**config.mk**
```make
export PLATFORM = ihp-sg13g2
export DESIGN_NAME = lsu_mem_port_flat
export DESIGN_NICKNAME = d
export VERILOG_FILES = /design/src/rtl/lsu_mem_port_if.sv /design/src/rtl/lsu_mem_port.sv /design/src/flat_wrapper.sv
export SDC_FILE = /design/constraint.sdc
export NUM_CORES = 1
export LEC_CHECK = 0
export BUFFER_PORTS_ARGS = -buffer_cell sg13g2_buf_2
export CORE_MARGIN = 24
export CORE_UTILIZATION = 40
export DETAILED_ROUTE_END_ITERATION = 10
export SYNTH_ARGS = -nofsm -noshare
export SYNTH_HDL_FRONTEND = slang
export SYNTH_SLANG_ARGS = --single-unit
```
**constraint.sdc**
```tcl
create_clock -name clk -period 3.9 [get_ports clk]
set_clock_uncertainty 0.1 [all_clocks]
set_input_delay 0.195 -clock clk [delete_from_list [all_inputs] [get_ports clk]]
set_output_delay 0.195 -clock clk [all_outputs]
set_load 0.02 [all_outputs]
```
**src/rtl/lsu_mem_port_if.sv**
```systemverilog
// Request, response and data-memory bus signals of the load/store memory port.
// The master modport is the environment (execute stage plus memory); slave is the port itself.
interface lsu_mem_port_if;
  logic        req_valid;
  logic        req_ready;
  logic [3:0]  inst_type;
  logic [31:0] addr;
  logic [31:0] store_data;
  logic        resp_valid;
  logic        resp_err;
  logic [1:0]  resp_err_code;
  logic [31:0] load_data;
  logic        mem_req;
  logic        mem_we;
  logic [31:0] mem_addr;
  logic [3:0]  mem_be;
  logic [31:0] mem_wdata;
  logic        mem_ack;
  logic [31:0] mem_rdata;

  modport master (
    output req_valid, inst_type, addr, store_data, mem_ack, mem_rdata,
    input  req_ready, resp_valid, resp_err, resp_err_code, load_data,
           mem_req, mem_we, mem_addr, mem_be, mem_wdata
  );

  modport slave (
    input  req_valid, inst_type, addr, store_data, mem_ack, mem_rdata,
    output req_ready, resp_valid, resp_err, resp_err_code, load_data,
           mem_req, mem_we, mem_addr, mem_be, mem_wdata
  );
endinterface

```
**src/rtl/lsu_mem_port.sv**
```systemverilog
// Single-outstanding load/store port: decodes inst_type, drives a word-addressed
// req/ack bus with byte enables and lane-steered store data, and extends load data.
module lsu_mem_port #(
  parameter int TIMEOUT_CYCLES = 255
) (
  input logic           clk,
  input logic           rst,
  lsu_mem_port_if.slave io
);

  typedef enum logic [1:0] {IDLE, BUS, RESP} state_t;

  localparam logic [15:0] TO_LAST = 16'(TIMEOUT_CYCLES - 1);

  state_t      state_reg;
  logic        req_ready_reg;
  logic        mem_req_reg;
  logic        mem_we_reg;
  logic [31:0] mem_addr_reg;
  logic [3:0]  mem_be_reg;
  logic [31:0] mem_wdata_reg;
  logic        resp_valid_reg;
  logic        resp_err_reg;
  logic [1:0]  resp_err_code_reg;
  logic [31:0] load_data_reg;
  logic [3:0]  inst_reg;
  logic [1:0]  addr_lo_reg;
  logic [15:0] cnt_reg;

  // Request decode
  logic        legal_next;
  logic        aligned_next;
  logic        size_b_next;
  logic        size_h_next;
  logic        store_next;
  logic [3:0]  be_next;
  logic [31:0] wdata_next;
  logic [31:0] load_ext_next;
  logic [31:0] rdata_shift;

  always_comb begin
    legal_next  = 1'b1;
    size_b_next = 1'b0;
    size_h_next = 1'b0;
    store_next  = 1'b0;
    case (io.inst_type)
      4'b1000, 4'b1011: size_b_next = 1'b1;
      4'b1001, 4'b1111: size_h_next = 1'b1;
      4'b1010:          ;
      4'b1100: begin size_b_next = 1'b1; store_next = 1'b1; end
      4'b1101: begin size_h_next = 1'b1; store_next = 1'b1; end
      4'b1110:          store_next = 1'b1;
      default:          legal_next = 1'b0;
    endcase

    if (size_b_next) begin
      aligned_next = 1'b1;
      be_next      = 4'b0001 << io.addr[1:0];
    end else if (size_h_next) begin
      aligned_next = ~io.addr[0];
      be_next      = 4'b0011 << io.addr[1:0];
    end else begin
      aligned_next = (io.addr[1:0] == 2'b00);
      be_next      = 4'b1111;
    end
  end

  // Each byte lane takes the low byte, the matching halfword byte, or its own byte
  generate
    for (genvar gi = 0; gi < 4; gi++) begin : g_lane
      assign wdata_next[gi*8 +: 8] = size_b_next ? io.store_data[7:0] :
                                     size_h_next ? io.store_data[(gi%2)*8 +: 8] :
                                                   io.store_data[gi*8 +: 8];
    end
  endgenerate

  assign rdata_shift = io.mem_rdata >> {addr_lo_reg, 3'b000};

  always_comb begin
    case (inst_reg)
      4'b1000: load_ext_next = {{24{rdata_shift[7]}}, rdata_shift[7:0]};
      4'b1011: load_ext_next = {24'h0, rdata_shift[7:0]};
      4'b1001: load_ext_next = {{16{rdata_shift[15]}}, rdata_shift[15:0]};
      4'b1111: load_ext_next = {16'h0, rdata_shift[15:0]};
      4'b1010: load_ext_next = io.mem_rdata;
      default: load_ext_next = 32'h0;
    endcase
  end

  always_ff @(posedge clk or posedge rst) begin
    if (rst) begin
      state_reg         <= IDLE;
      req_ready_reg     <= 1'b1;
      mem_req_reg       <= 1'b0;
      mem_we_reg        <= 1'b0;
      mem_addr_reg      <= 32'h0;
      mem_be_reg        <= 4'h0;
      mem_wdata_reg     <= 32'h0;
      resp_valid_reg    <= 1'b0;
      resp_err_reg      <= 1'b0;
      resp_err_code_reg <= 2'b00;
      load_data_reg     <= 32'h0;
      inst_reg          <= 4'h0;
      addr_lo_reg       <= 2'b00;
      cnt_reg           <= 16'h0;
    end else begin
      resp_valid_reg <= 1'b0;
      case (state_reg)
        IDLE: begin
          if (io.req_valid) begin
            inst_reg      <= io.inst_type;
            addr_lo_reg   <= io.addr[1:0];
            req_ready_reg <= 1'b0;
            load_data_reg <= 32'h0;
            if (!legal_next || !aligned_next) begin
              // Illegal code outranks misalignment
              state_reg         <= RESP;
              resp_valid_reg    <= 1'b1;
              resp_err_reg      <= 1'b1;
              resp_err_code_reg <= legal_next ? 2'b01 : 2'b10;
            end else begin
              state_reg     <= BUS;
              mem_req_reg   <= 1'b1;
              mem_we_reg    <= store_next;
              mem_addr_reg  <= {io.addr[31:2], 2'b00};
              mem_be_reg    <= be_next;
              mem_wdata_reg <= wdata_next;
              cnt_reg       <= 16'h0;
            end
          end
        end
        BUS: begin
          if (io.mem_ack) begin
            state_reg         <= RESP;
            mem_req_reg       <= 1'b0;
            resp_valid_reg    <= 1'b1;
            resp_err_reg      <= 1'b0;
            resp_err_code_reg <= 2'b00;
            load_data_reg     <= load_ext_next;
          end else if (cnt_reg == TO_LAST) begin
            state_reg         <= RESP;
            mem_req_reg       <= 1'b0;
            resp_valid_reg    <= 1'b1;
            resp_err_reg      <= 1'b1;
            resp_err_code_reg <= 2'b11;
            load_data_reg     <= 32'h0;
          end else begin
            cnt_reg <= cnt_reg + 16'h1;
          end
        end
        RESP: begin
          state_reg         <= IDLE;
          req_ready_reg     <= 1'b1;
          resp_err_reg      <= 1'b0;
          resp_err_code_reg <= 2'b00;
          load_data_reg     <= 32'h0;
        end
        default: state_reg <= IDLE;
      endcase
    end
  end

  assign io.req_ready     = req_ready_reg;
  assign io.mem_req       = mem_req_reg;
  assign io.mem_we        = mem_we_reg;
  assign io.mem_addr      = mem_addr_reg;
  assign io.mem_be        = mem_be_reg;
  assign io.mem_wdata     = mem_wdata_reg;
  assign io.resp_valid    = resp_valid_reg;
  assign io.resp_err      = resp_err_reg;
  assign io.resp_err_code = resp_err_code_reg;
  assign io.load_data     = load_data_reg;

endmodule

```
**src/flat_wrapper.sv**
```systemverilog
// flat-port wrapper written by rule: the top's interface ports become plain ports
module lsu_mem_port_flat 
#(
  parameter int TIMEOUT_CYCLES = 255
)
  (clk, rst, io_req_valid, io_inst_type, io_addr, io_store_data, io_mem_ack, io_mem_rdata, io_req_ready, io_resp_valid, io_resp_err, io_resp_err_code, io_load_data, io_mem_req, io_mem_we, io_mem_addr, io_mem_be, io_mem_wdata);
  lsu_mem_port_if io_i ();
  input logic clk;
  input logic rst;
  input wire logic [$bits(io_i.req_valid)-1:0] io_req_valid;
  input wire logic [$bits(io_i.inst_type)-1:0] io_inst_type;
  input wire logic [$bits(io_i.addr)-1:0] io_addr;
  input wire logic [$bits(io_i.store_data)-1:0] io_store_data;
  input wire logic [$bits(io_i.mem_ack)-1:0] io_mem_ack;
  input wire logic [$bits(io_i.mem_rdata)-1:0] io_mem_rdata;
  output wire logic [$bits(io_i.req_ready)-1:0] io_req_ready;
  output wire logic [$bits(io_i.resp_valid)-1:0] io_resp_valid;
  output wire logic [$bits(io_i.resp_err)-1:0] io_resp_err;
  output wire logic [$bits(io_i.resp_err_code)-1:0] io_resp_err_code;
  output wire logic [$bits(io_i.load_data)-1:0] io_load_data;
  output wire logic [$bits(io_i.mem_req)-1:0] io_mem_req;
  output wire logic [$bits(io_i.mem_we)-1:0] io_mem_we;
  output wire logic [$bits(io_i.mem_addr)-1:0] io_mem_addr;
  output wire logic [$bits(io_i.mem_be)-1:0] io_mem_be;
  output wire logic [$bits(io_i.mem_wdata)-1:0] io_mem_wdata;
  assign io_i.req_valid = io_req_valid;
  assign io_i.inst_type = io_inst_type;
  assign io_i.addr = io_addr;
  assign io_i.store_data = io_store_data;
  assign io_i.mem_ack = io_mem_ack;
  assign io_i.mem_rdata = io_mem_rdata;
  assign io_req_ready = io_i.req_ready;
  assign io_resp_valid = io_i.resp_valid;
  assign io_resp_err = io_i.resp_err;
  assign io_resp_err_code = io_i.resp_err_code;
  assign io_load_data = io_i.load_data;
  assign io_mem_req = io_i.mem_req;
  assign io_mem_we = io_i.mem_we;
  assign io_mem_addr = io_i.mem_addr;
  assign io_mem_be = io_i.mem_be;
  assign io_mem_wdata = io_i.mem_wdata;
  lsu_mem_port #(.TIMEOUT_CYCLES(TIMEOUT_CYCLES)) u_core (.clk(clk), .rst(rst), .io(io_i));
endmodule
```
==> results of run 1 <==
[metal layers]
metal   up-vias  wire (um)
Metal2     2685      16800
Metal1     3069          -
Metal5        -          0
Metal4        0       1030
Metal3      160      12800
[stage by stage]
step                instance area (um^2)  cells  setup slack [ps]
floorplan                          12000    638              1190
global placement                   13700    859              1830
detailed placement                 13700    859              1780
CTS                                16800   1006              1780
global route                       16800   1006              1630
finish                             16800   1006              1760
[layout make-up]
| type | count | area, um^2 | area share [%] |
|---|---|---|---|
| Inverter | 29 | 163 | 0.974 |
| Sequential cell | 129 | 6320 | 37.7 |
| Clock inverter | 1 | 5.44 | 0.0325 |
| Timing Repair Buffer | 367 | 3920 | 23.4 |
| Multi-Input combinational cell | 429 | 4840 | 28.9 |
| Tie cell | 2 | 14.5 | 0.0866 |
| Clock buffer | 49 | 1500 | 8.97 |
[how the worst max path moves through the flow]
stage	end	slack, ps	depth (start not counted)
after detailed placement	u_core.io.mem_wdata[19]	1780	9
after CTS	u_core.io.mem_wdata[7]	1780	10
after floorplan	u_core.addr_lo_reg[0]	1190	1
after global routing	u_core.io.mem_wdata[3]	1630	10
final	u_core.io.mem_wdata[7]	1760	10
after global placement	u_core.io.mem_addr[4]	1830	9
[logic make-up after synthesis]
| family | count (synthesis) | share of synthesized area, % |
|---|---|---|
| and+or+nand+nor | 223 | 16.5 |
| DFF | 129 | 52.8 |
| AOI/OAI and AO/OA | 114 | 9.81 |
| muxes | 92 | 14.1 |
| buffers and inverters | 78 | 6.66 |
| other | 1 | 0.0607 |
[cells in the mapped netlist, types with 2 or more instances]
cell type  count
dfrbpq_1     129
mux2_1        91
nand2_1       68
o21ai_1       44
nor2_1        39
inv_1         28
a21oi_1       27
and2_1        25
nand3_1       25
a22oi_1       23
buf_4         16
buf_2         14
nor3_1        14
buf_1         12
a221oi_1      11
nor2b_1       11
nand2b_1       7
a21o_1         6
buf_8          6
nand4_1        5
nor3_2         5
or4_1          5
nor4_1         4
or2_1          4
nor4_2         3
a21oi_2        2
and4_1         2
[power by group]
| part | switching, mW | internal, mW |
|---|---|---|
| logic | 0.701 | 0.589 |
| clock network | 0.487 | 1.21 |
| registers | 0.162 | 2.36 |
[critical path, cell delays in order]
cell           delay (ps)
dlygate4sd3_1         360
buf_2                 100
nor2b_1               160
nand3_1               220
a21oi_1               230
buf_1                 190
buf_1                 180
buf_1                 210
buf_1                 240
mux2_1                210
==> metrics, run 1 <==
run status=complete, but fails checks; failing checks=max-fanout violations; total global routing overflow=0; syn_area_per_cell=18.8 um^2; Antenna diodes=0; CTS tree=built; RSZ-0062 raised after global routing=false; gpl congestion=0.610; R2R setup slack=1840 ps; Design Power=5.51 mW; area leader, netlist=dfrbpq_1; HP Class=in -> reg; Core Rows=45; # hold bufs at CTS=97; setup_tns=0 ps; busiest grt layer=Metal2; die width=221 um; DRT iter0 DRCs=382; routed len/inst=30.5 um; max-fanout violation count=1; Top-Level Pins=211; maxcap violations=0; Worst Hold Depth=3; DRC=0; FF-to-FF Start=u_core.state_reg[0]; clock net sink count=129; worst-skew pair later-pin latency=360 ps; Yosys cell types=38; Num CTS Buffers=49; worst reg2reg path depth=8; Seq/Total Area, Yosys=52.8%; worst hold slack=24.9 ps; fin crit period=2140 ps; Hold Crit Endpoint=u_core.io.mem_wdata[12]; Critical Path Start=io_req_valid; min-delay src=io_store_data[12]; global-route wire length before repair=45.3 mm; leak pwr=945 nW; # port buffers=208; drt pass-1 iters=4; FF+latch count, synth=129; kind of critical path=in -> reg; most common cell after layout, fill and taps aside=buf_2; Core Util, Final=57.0%; clk buf depth=3; Worst Max-Slew Pin Slew=704 ps; nets=1111; Mapped Cells=637; # Post-CTS Setup Buffers=0; Area Overhead vs Synth=40.2%; initial antenna violation count=0; antenna viol nets, final=0; commonest cells after routing, fill and taps aside=buf_2, dfrbpq_1, dlygate4sd3_1, mux2_1, nand2_1; Ys Warns=1; core area=0.0294 mm^2; critical path peak fanout=8; Metal4 GRT Util=0.309%; dpl hpwl=23.2 mm; GR Util Metal3=12.4%; critical path startpoint category=input port; Finish-stage setup viols=0; largest net degree at the start of global routing=17; Clock Pin Slew Worst Setup and Hold Paths=20 ps; max_slew headroom=71.9%; share of the synthesized area in the top cell type=52.8%; Die ar.=0.0488 mm^2; Via-to-Cell Ratio=5.88; clk root buf=buf_8; period utilization=55.0%; gr usage total=8.34%; top cells by area, synth=dfrbpq_1, mux2_1, nand2_1; vias post-DR=5914; Initial Util=40.7%; prevailing post-synth register cell=dfrbpq_1; crit path DAT=2290 ps; post-CTS sizing=0; final WL=30.7 mm; Worst setup EP type=register; fill count=1499; r2r endpoint=u_core.io.mem_wdata[7]; H-tree depth=5; tap cells=0; Final Hold Viols=0; power per cell area=329 mW/mm^2; vias in the first global route=6068; Metal2 Resource Use GR=21.7%; share of post-route cells with drive strength above 1=27.0%; critical path required time=4040 ps; Max VDD drop=5.09 mV; Final Max Slew Viols=0; Post-Syn Area=0.0120 mm^2; FMAX=467 MHz; die height=221 um
(Power assumes the default switching activity.)
==> run 2, diff against run 1 <==
--- a/config.mk
+++ b/config.mk
@@ -9,6 +9,7 @@
 export CORE_MARGIN = 24
 export CORE_UTILIZATION = 40
 export DETAILED_ROUTE_END_ITERATION = 10
+export PLACE_DENSITY = 0.67
 export SYNTH_ARGS = -nofsm -noshare
 export SYNTH_HDL_FRONTEND = slang
 export SYNTH_SLANG_ARGS = --single-unit
==> constraint.sdc (replaced) <==
create_clock -name clk -period 1.8 [get_ports clk]
set_clock_uncertainty 0.1 [all_clocks]
set_input_delay 0.09 -clock clk [delete_from_list [all_inputs] [get_ports clk]]
set_output_delay 0.09 -clock clk [all_outputs]
set_load 0.02 [all_outputs]
==> run 2 against run 1 <==
  * Total power is 120% higher
  * Largest power group unchanged
  * Cell count increased by 3.2%
  * Via count grew 3.8%
  * Non-clock buffer count rose by 32
  * Worst setup slack worse by 1600 ps
  * Routed wire length grew 6.7%
  * The run still ends with max-fanout violations unresolved
  * Global-route usage increased by 0.57 points
  * Highest routed layer unchanged
==> metrics, run 2 (synthesized netlist as in run 1, its figures left out) <==
clk buf depth=3 (unchanged); routed len/inst=31.6 um (was 30.5 um); Final Max Slew Viols=0 (unchanged); Comb pwr share=23.8% (was 23.4%); # port buffers=208 (unchanged); Num CTS Buffers=49 (unchanged); setup_tns=0 ps (unchanged); Initial Util=40.7% (unchanged); RSZ-0062 raised after global routing=false (unchanged); failing checks=max-fanout violations (unchanged); Hold Crit Endpoint=u_core.io.load_data[5] (was u_core.io.mem_wdata[12]); busiest grt layer=Metal2 (unchanged); Antenna diodes=0 (unchanged); power per cell area=699 mW/mm^2 (was 329 mW/mm^2); global-route wire length before repair=48.6 mm (was 45.3 mm); sequential power share=45.5% (was 45.7%); cells along the critical path=or4_1, nor4_2, a221oi_1, buf_1, nand2_1, o21ai_1, dlygate4sd3_1 (was dlygate4sd3_1, buf_2, nor2b_1, nand3_1, a21oi_1, buf_1, buf_1, buf_1, buf_1, mux2_1); final WL=32.8 mm (was 30.7 mm); Die ar.=0.0488 mm^2 (unchanged); drt pass-1 iters=4 (unchanged); DRC=0 (unchanged); clock power share=30.7% (was 30.9%); commonest cells after routing, fill and taps aside=buf_2, dfrbpq_1, dlygate4sd3_1, mux2_1, nand2_1 (unchanged); die width=221 um (unchanged); Core Rows=45 (unchanged); tap cells=0 (unchanged); crit path DAT=1840 ps (was 2290 ps); critical path required time=1950 ps (was 4040 ps); dpl hpwl=23.4 mm (was 23.2 mm); GR Util Metal3=13.4% (was 12.4%); fin crit period=1690 ps; clk root buf=buf_8 (unchanged); min-delay src=io_mem_rdata[13] (was io_store_data[12]); critical path startpoint category=register (was input port); gpl congestion=0.618 (was 0.610); HP Class=in -> reg (unchanged); Clock Pin Slew Worst Setup and Hold Paths=30 ps (was 20 ps); r2r endpoint=u_core.io.load_data[13] (was u_core.io.mem_wdata[7]); Metal4 GRT Util=0.427% (was 0.309%); Worst setup EP type=register (unchanged); worst path bufs/invs=2 (was 6); nets=1143 (was 1111); most common cell after layout, fill and taps aside=buf_2 (unchanged); vias in the first global route=6423 (was 6068); Int Pwr=9.07 mW (was 4.16 mW); share of post-route cells with drive strength above 1=27.8% (was 27.0%); DRT iter0 DRCs=328 (was 382); Finish-stage setup viols=0 (unchanged); Area Overhead vs Synth=43.9% (was 40.2%); FMAX=591 MHz; leak pwr=919 nW (was 945 nW); antenna viol nets, final=0 (unchanged); die height=221 um (unchanged); Worst Hold Depth=6 (was 3); maxcap violations=0 (unchanged); max-fanout violation count=1 (unchanged); Metal2 Resource Use GR=22.9% (was 21.7%); slowest stage cell on the critical path=dlygate4sd3_1 (unchanged); worst-skew pair later-pin latency=360 ps (about the same); largest net degree at the start of global routing=17 (unchanged); run status=complete, but fails checks (unchanged); Final Hold Viols=0 (unchanged); vias post-DR=6140 (was 5914); total global routing overflow=0 (unchanged); Crit path max-delay family=buffers and inverters (unchanged); critical path peak fanout=6 (was 8); initial antenna violation count=0 (unchanged); Net Sw Power=2.96 mW (was 1.35 mW); Top-Level Pins=211 (unchanged); clock net sink count=129 (unchanged); H-tree depth=5 (unchanged); Via-to-Cell Ratio=5.92 (was 5.88); Worst Max-Slew Pin Slew=358 ps (was 704 ps); kind of critical path=reg -> reg (was in -> reg); max_slew headroom=85.7% (was 71.9%); worst reg2reg path depth=7 (was 8); gr usage total=8.91% (was 8.34%); CTS tree=built (unchanged); Largest stage delay, worst path=380 ps (was 360 ps); core area=0.0294 mm^2 (unchanged); FF-to-FF Start=u_core.cnt_reg[8] (was u_core.state_reg[0]); R2R setup slack=110 ps (was 1840 ps); Max VDD drop=15.2 mV (was 5.09 mV); switching part of the total=24.6% (was 24.5%); Core Util, Final=58.6% (was 57.0%); period utilization=94.1%
==> run 2: final cells by class <==
| cell class | count | area (um^2) |
|---|---|---|
| Sequential cell | 129 | 6320 |
| Clock buffer | 49 | 1500 |
| Inverter | 29 | 165 |
| Clock inverter | 1 | 5.44 |
| Multi-Input combinational cell | 429 | 4850 |
| Fill cell | 1496 | 12200 |
| Timing Repair Buffer | 399 | 4350 |
| Tie cell | 2 | 14.5 |
==> run 2: how the worst max path moves through the flow <==
stage	from	to	cells after the start	slack, ps
4_1_cts	io_inst_type[0]	u_core.io.mem_wdata[27]	9	40
3_3_place_gp	u_core.state_reg[0]	u_core.io.load_data[28]	7	260
3_5_place_dp	u_core.state_reg[0]	u_core.io.load_data[26]	7	200
6_report	u_core.cnt_reg[8]	u_core.io.load_data[13]	7	110
5_1_grt	u_core.state_reg[0]	u_core.io.mem_we	8	0.03
2_1_floorplan	rst	u_core.addr_lo_reg[0]	1	270
==> run 2: what timing repair did <==
item                       CTS  global route
setup endpoints to repair    0             8
resized for setup            0             4
hold endpoints to repair   113             0
setup buffers                0             6
hold buffers               112             0
==> run 2: stage by stage <==
| stage | power (mW) | instance area [um^2] | setup WS [ps] | instances | hold WS (ps) |
|---|---|---|---|---|---|
| 2_1_floorplan | 7.12 | 12000 | 273 | 638 | 85.6 |
| 3_3_place_gp | 8.13 | 13800 | 263 | 870 | 174 |
| 3_5_place_dp | 8.16 | 13800 | 200 | 870 | 176 |
| 4_1_cts | 12.0 | 17100 | 38.3 | 1032 | 55.5 |
| 5_1_grt | 12.5 | 17200 | 0.0295 | 1038 | 130 |
| 6_report | 12.0 | 17200 | 107 | 1038 | 99.8 |
==> run 2: power by group through the flow <==
stage	registers [mW]	logic (mW)	clock network, mW
after global routing	5.55	3.10	3.86
after floorplan	5.84	1.27	0
after global placement	5.47	2.65	0
after detailed placement	5.48	2.69	0
after CTS	5.47	2.84	3.72
final	5.47	2.86	3.69
==> run 2: worst register-to-register path, stage delays in order, from the launching register on <==
cell and delay, ps:
dfrbpq_1 210, or4_1 220, nor4_2 240, a221oi_1 160, buf_1 160, nand2_1 60
o21ai_1 50, dlygate4sd3_1 380
==> run 2: layer usage <==
metal	share of wire (%)	wire length, um
Metal4	4.0	1320
Metal3	42	13900
Metal2	54	17600
Metal5	0	0
==> run 3, diff against run 2 <==
--- a/config.mk
+++ b/config.mk
@@ -6,10 +6,13 @@
 export NUM_CORES = 1
 export LEC_CHECK = 0
 export BUFFER_PORTS_ARGS = -buffer_cell sg13g2_buf_2
+export CELL_PAD_IN_SITES_DETAIL_PLACEMENT = 1
+export CELL_PAD_IN_SITES_GLOBAL_PLACEMENT = 1
 export CORE_MARGIN = 24
-export CORE_UTILIZATION = 40
+export CORE_UTILIZATION = 38
 export DETAILED_ROUTE_END_ITERATION = 10
-export PLACE_DENSITY = 0.67
+export PLACE_DENSITY_LB_ADDON = 0.1
+export REMOVE_ABC_BUFFERS = 1
 export SYNTH_ARGS = -nofsm -noshare
 export SYNTH_HDL_FRONTEND = slang
 export SYNTH_SLANG_ARGS = --single-unit
==> run 3 against run 2 <==
  * The run still ends with max-fanout violations unresolved
  * First-iteration DRC count fell by 17%
  * Hold slack better by 85 ps
  * Via count rose by 1.9%
  * Sequential power is 1% higher
  * Sequential share of layout area decreased by 0.10 points
  * Fmax fell by 1.3%
  * Cell count up 0.77%
  * Critical path depth is 1 higher
  * Critical path type is now in -> reg
  * Combinational power grew 3%
  * Utilization decreased by 2.5 points
  * Clock power grew 1%
  * Routed wire length grew 9.3%
==> metrics, run 3 (synthesized netlist as in run 1, its figures left out) <==
critical path required time=1940 ps (was 1950 ps); Area after DPL=0.0139 mm^2 (was 0.0138 mm^2); finished layout cell area=0.0173 mm^2 (was 0.0172 mm^2); power per cell area=707 mW/mm^2 (was 699 mW/mm^2); Worst Hold Depth=3 (was 6); core area=0.0308 mm^2 (was 0.0294 mm^2); fill count=1939 (was 1496); dpl hpwl=26.0 mm (was 23.4 mm); failing checks=max-fanout violations (unchanged); maxcap violations=0 (unchanged); share of post-route cells with drive strength above 1=27.8% (about the same); clk buf depth=3 (unchanged); tap cells=0 (unchanged); die height=225 um (was 221 um); commonest cells after routing, fill and taps aside=buf_2, dfrbpq_1, dlygate4sd3_1, mux2_1, buf_1 (was buf_2, dfrbpq_1, dlygate4sd3_1, mux2_1, nand2_1); Via-to-Cell Ratio=5.98 (was 5.92); Antenna diodes=0 (unchanged); max-fanout violation count=1 (unchanged); global-route wire length before repair=53.3 mm (was 48.6 mm); nets=1151 (was 1143); die width=225 um (was 221 um); FMAX=583 MHz (was 591 MHz); clock net sink count=129 (unchanged); most common cell after layout, fill and taps aside=buf_2 (unchanged); Design Power=12.2 mW (was 12.0 mW); leak pwr=906 nW (was 919 nW); run status=complete, but fails checks (unchanged); Core Util, Final=56.1% (was 58.6%); vias post-DR=6258 (was 6140); Worst setup EP type=register (unchanged); crit path DAT=1850 ps (was 1840 ps); vias in the first global route=6738 (was 6423); total global routing overflow=0 (unchanged); Die ar.=0.0508 mm^2 (was 0.0488 mm^2); Num CTS Buffers=49 (unchanged); routed len/inst=34.2 um (was 31.6 um); CTS tree=built (unchanged); Max VDD drop=14.4 mV (was 15.2 mV); critical path peak fanout=8 (was 6); largest net degree at the start of global routing=17 (unchanged); min-delay src=io_addr[17] (was io_mem_rdata[13]); gpl congestion=0.576 (was 0.618); antenna viol nets, final=0 (unchanged); critical path startpoint category=input port (was register); Final Max Slew Viols=0 (unchanged); H-tree depth=5 (unchanged); Core Rows=46 (was 45); worst reg2reg path depth=8 (was 7); HP Class=in -> reg (unchanged); gr usage total=9.21% (was 8.91%); RSZ-0062 raised after global routing=false (unchanged); max_slew headroom=86.3% (was 85.7%); Finish-stage setup viols=0 (unchanged); worst-skew pair later-pin latency=360 ps (about the same); Critical Path Start=io_inst_type[3] (was u_core.cnt_reg[8]); worst slack, placed=147 ps (was 200 ps); period utilization=95.3% (was 94.1%); kind of critical path=in -> reg (was reg -> reg); initial antenna violation count=0 (unchanged); Top-Level Pins=211 (unchanged); DRT iter0 DRCs=271 (was 328); Final Hold Viols=0 (unchanged); Worst Max-Slew Pin Slew=344 ps (was 358 ps); DRC=0 (unchanged); FF-to-FF Start=u_core.state_reg[1] (was u_core.cnt_reg[8]); fin crit period=1720 ps (was 1690 ps); Area Overhead vs Synth=44.3% (was 43.9%); clk root buf=buf_8 (unchanged); drt pass-1 iters=4 (unchanged); Final WS setup=84.5 ps (was 107 ps); # port buffers=208 (unchanged); final WL=35.8 mm (was 32.8 mm); Clock Pin Slew Worst Setup and Hold Paths=30 ps (about the same); Initial Util=38.8% (was 40.7%)
## run 3: cell types whose count changed in the layout (fill, tap and decap cells not counted), sizes merged
cell / delta
dlygate4sd3: -1
buf: +9
## run 3: final timing paths
check	slack [ps]	endpoint
setup reg to reg	130	u_core.io.load_data[7]
setup / recovery	80	u_core.io.mem_wdata[27]
max in group asynchronous	660	u_core.io.load_data[14]
hold / removal	190	u_core.io.mem_addr[17]
min in group asynchronous	290	u_core.io.mem_addr[5]
hold reg to reg	190	u_core.io.load_data[14]
## run 3: per-stage QoR
step	std cells	setup TNS (ps)	hold WS (ps)
finish	1046	0	185
global route	1046	0	153
CTS	1039	0	153
detailed placement	878	0	175
global placement	878	0	174
floorplan	589	-242830	85.6
## run 3: worst max-delay path, cell delays in order
cell and delay, ps:
dlygate4sd3_1 360, buf_2 100, inv_1 110, a21o_1 230, buf_1 270, a221oi_1 160
dlygate4sd3_1 420, a21oi_1 80
## run 3: what timing repair did
item	CTS	global route
hold buffers	111	0
setup endpoints to repair	0	18
gates resized for setup	0	4
hold endpoints to repair	108	0
setup buffers	0	7
## run 3: area by class of cell
class                           instances  area (um^2)  area share (%)
Clock inverter                          1         5.44          0.0315
Tie cell                                2         14.5          0.0841
Clock buffer                           49         1500            8.71
Inverter                               29          163           0.946
Timing Repair Buffer                  407         4400            25.5
Multi-Input combinational cell        429         4860            28.1
Sequential cell                       129         6320            36.6
## run 3: where the power goes
part           switching [mW]  internal [mW]
clock network            1.10           2.63
registers               0.418           5.11
logic                    1.59           1.35
## run 3: routing by layer
layer   wire length (um)  vias to the layer above  global-route usage, %
Metal4               711                        0                  0.163
Metal1                 -                     3148                      -
Metal5                 0                        -                      0
Metal3             14800                      107                   13.5
Metal2             20300                     3003                   24.3
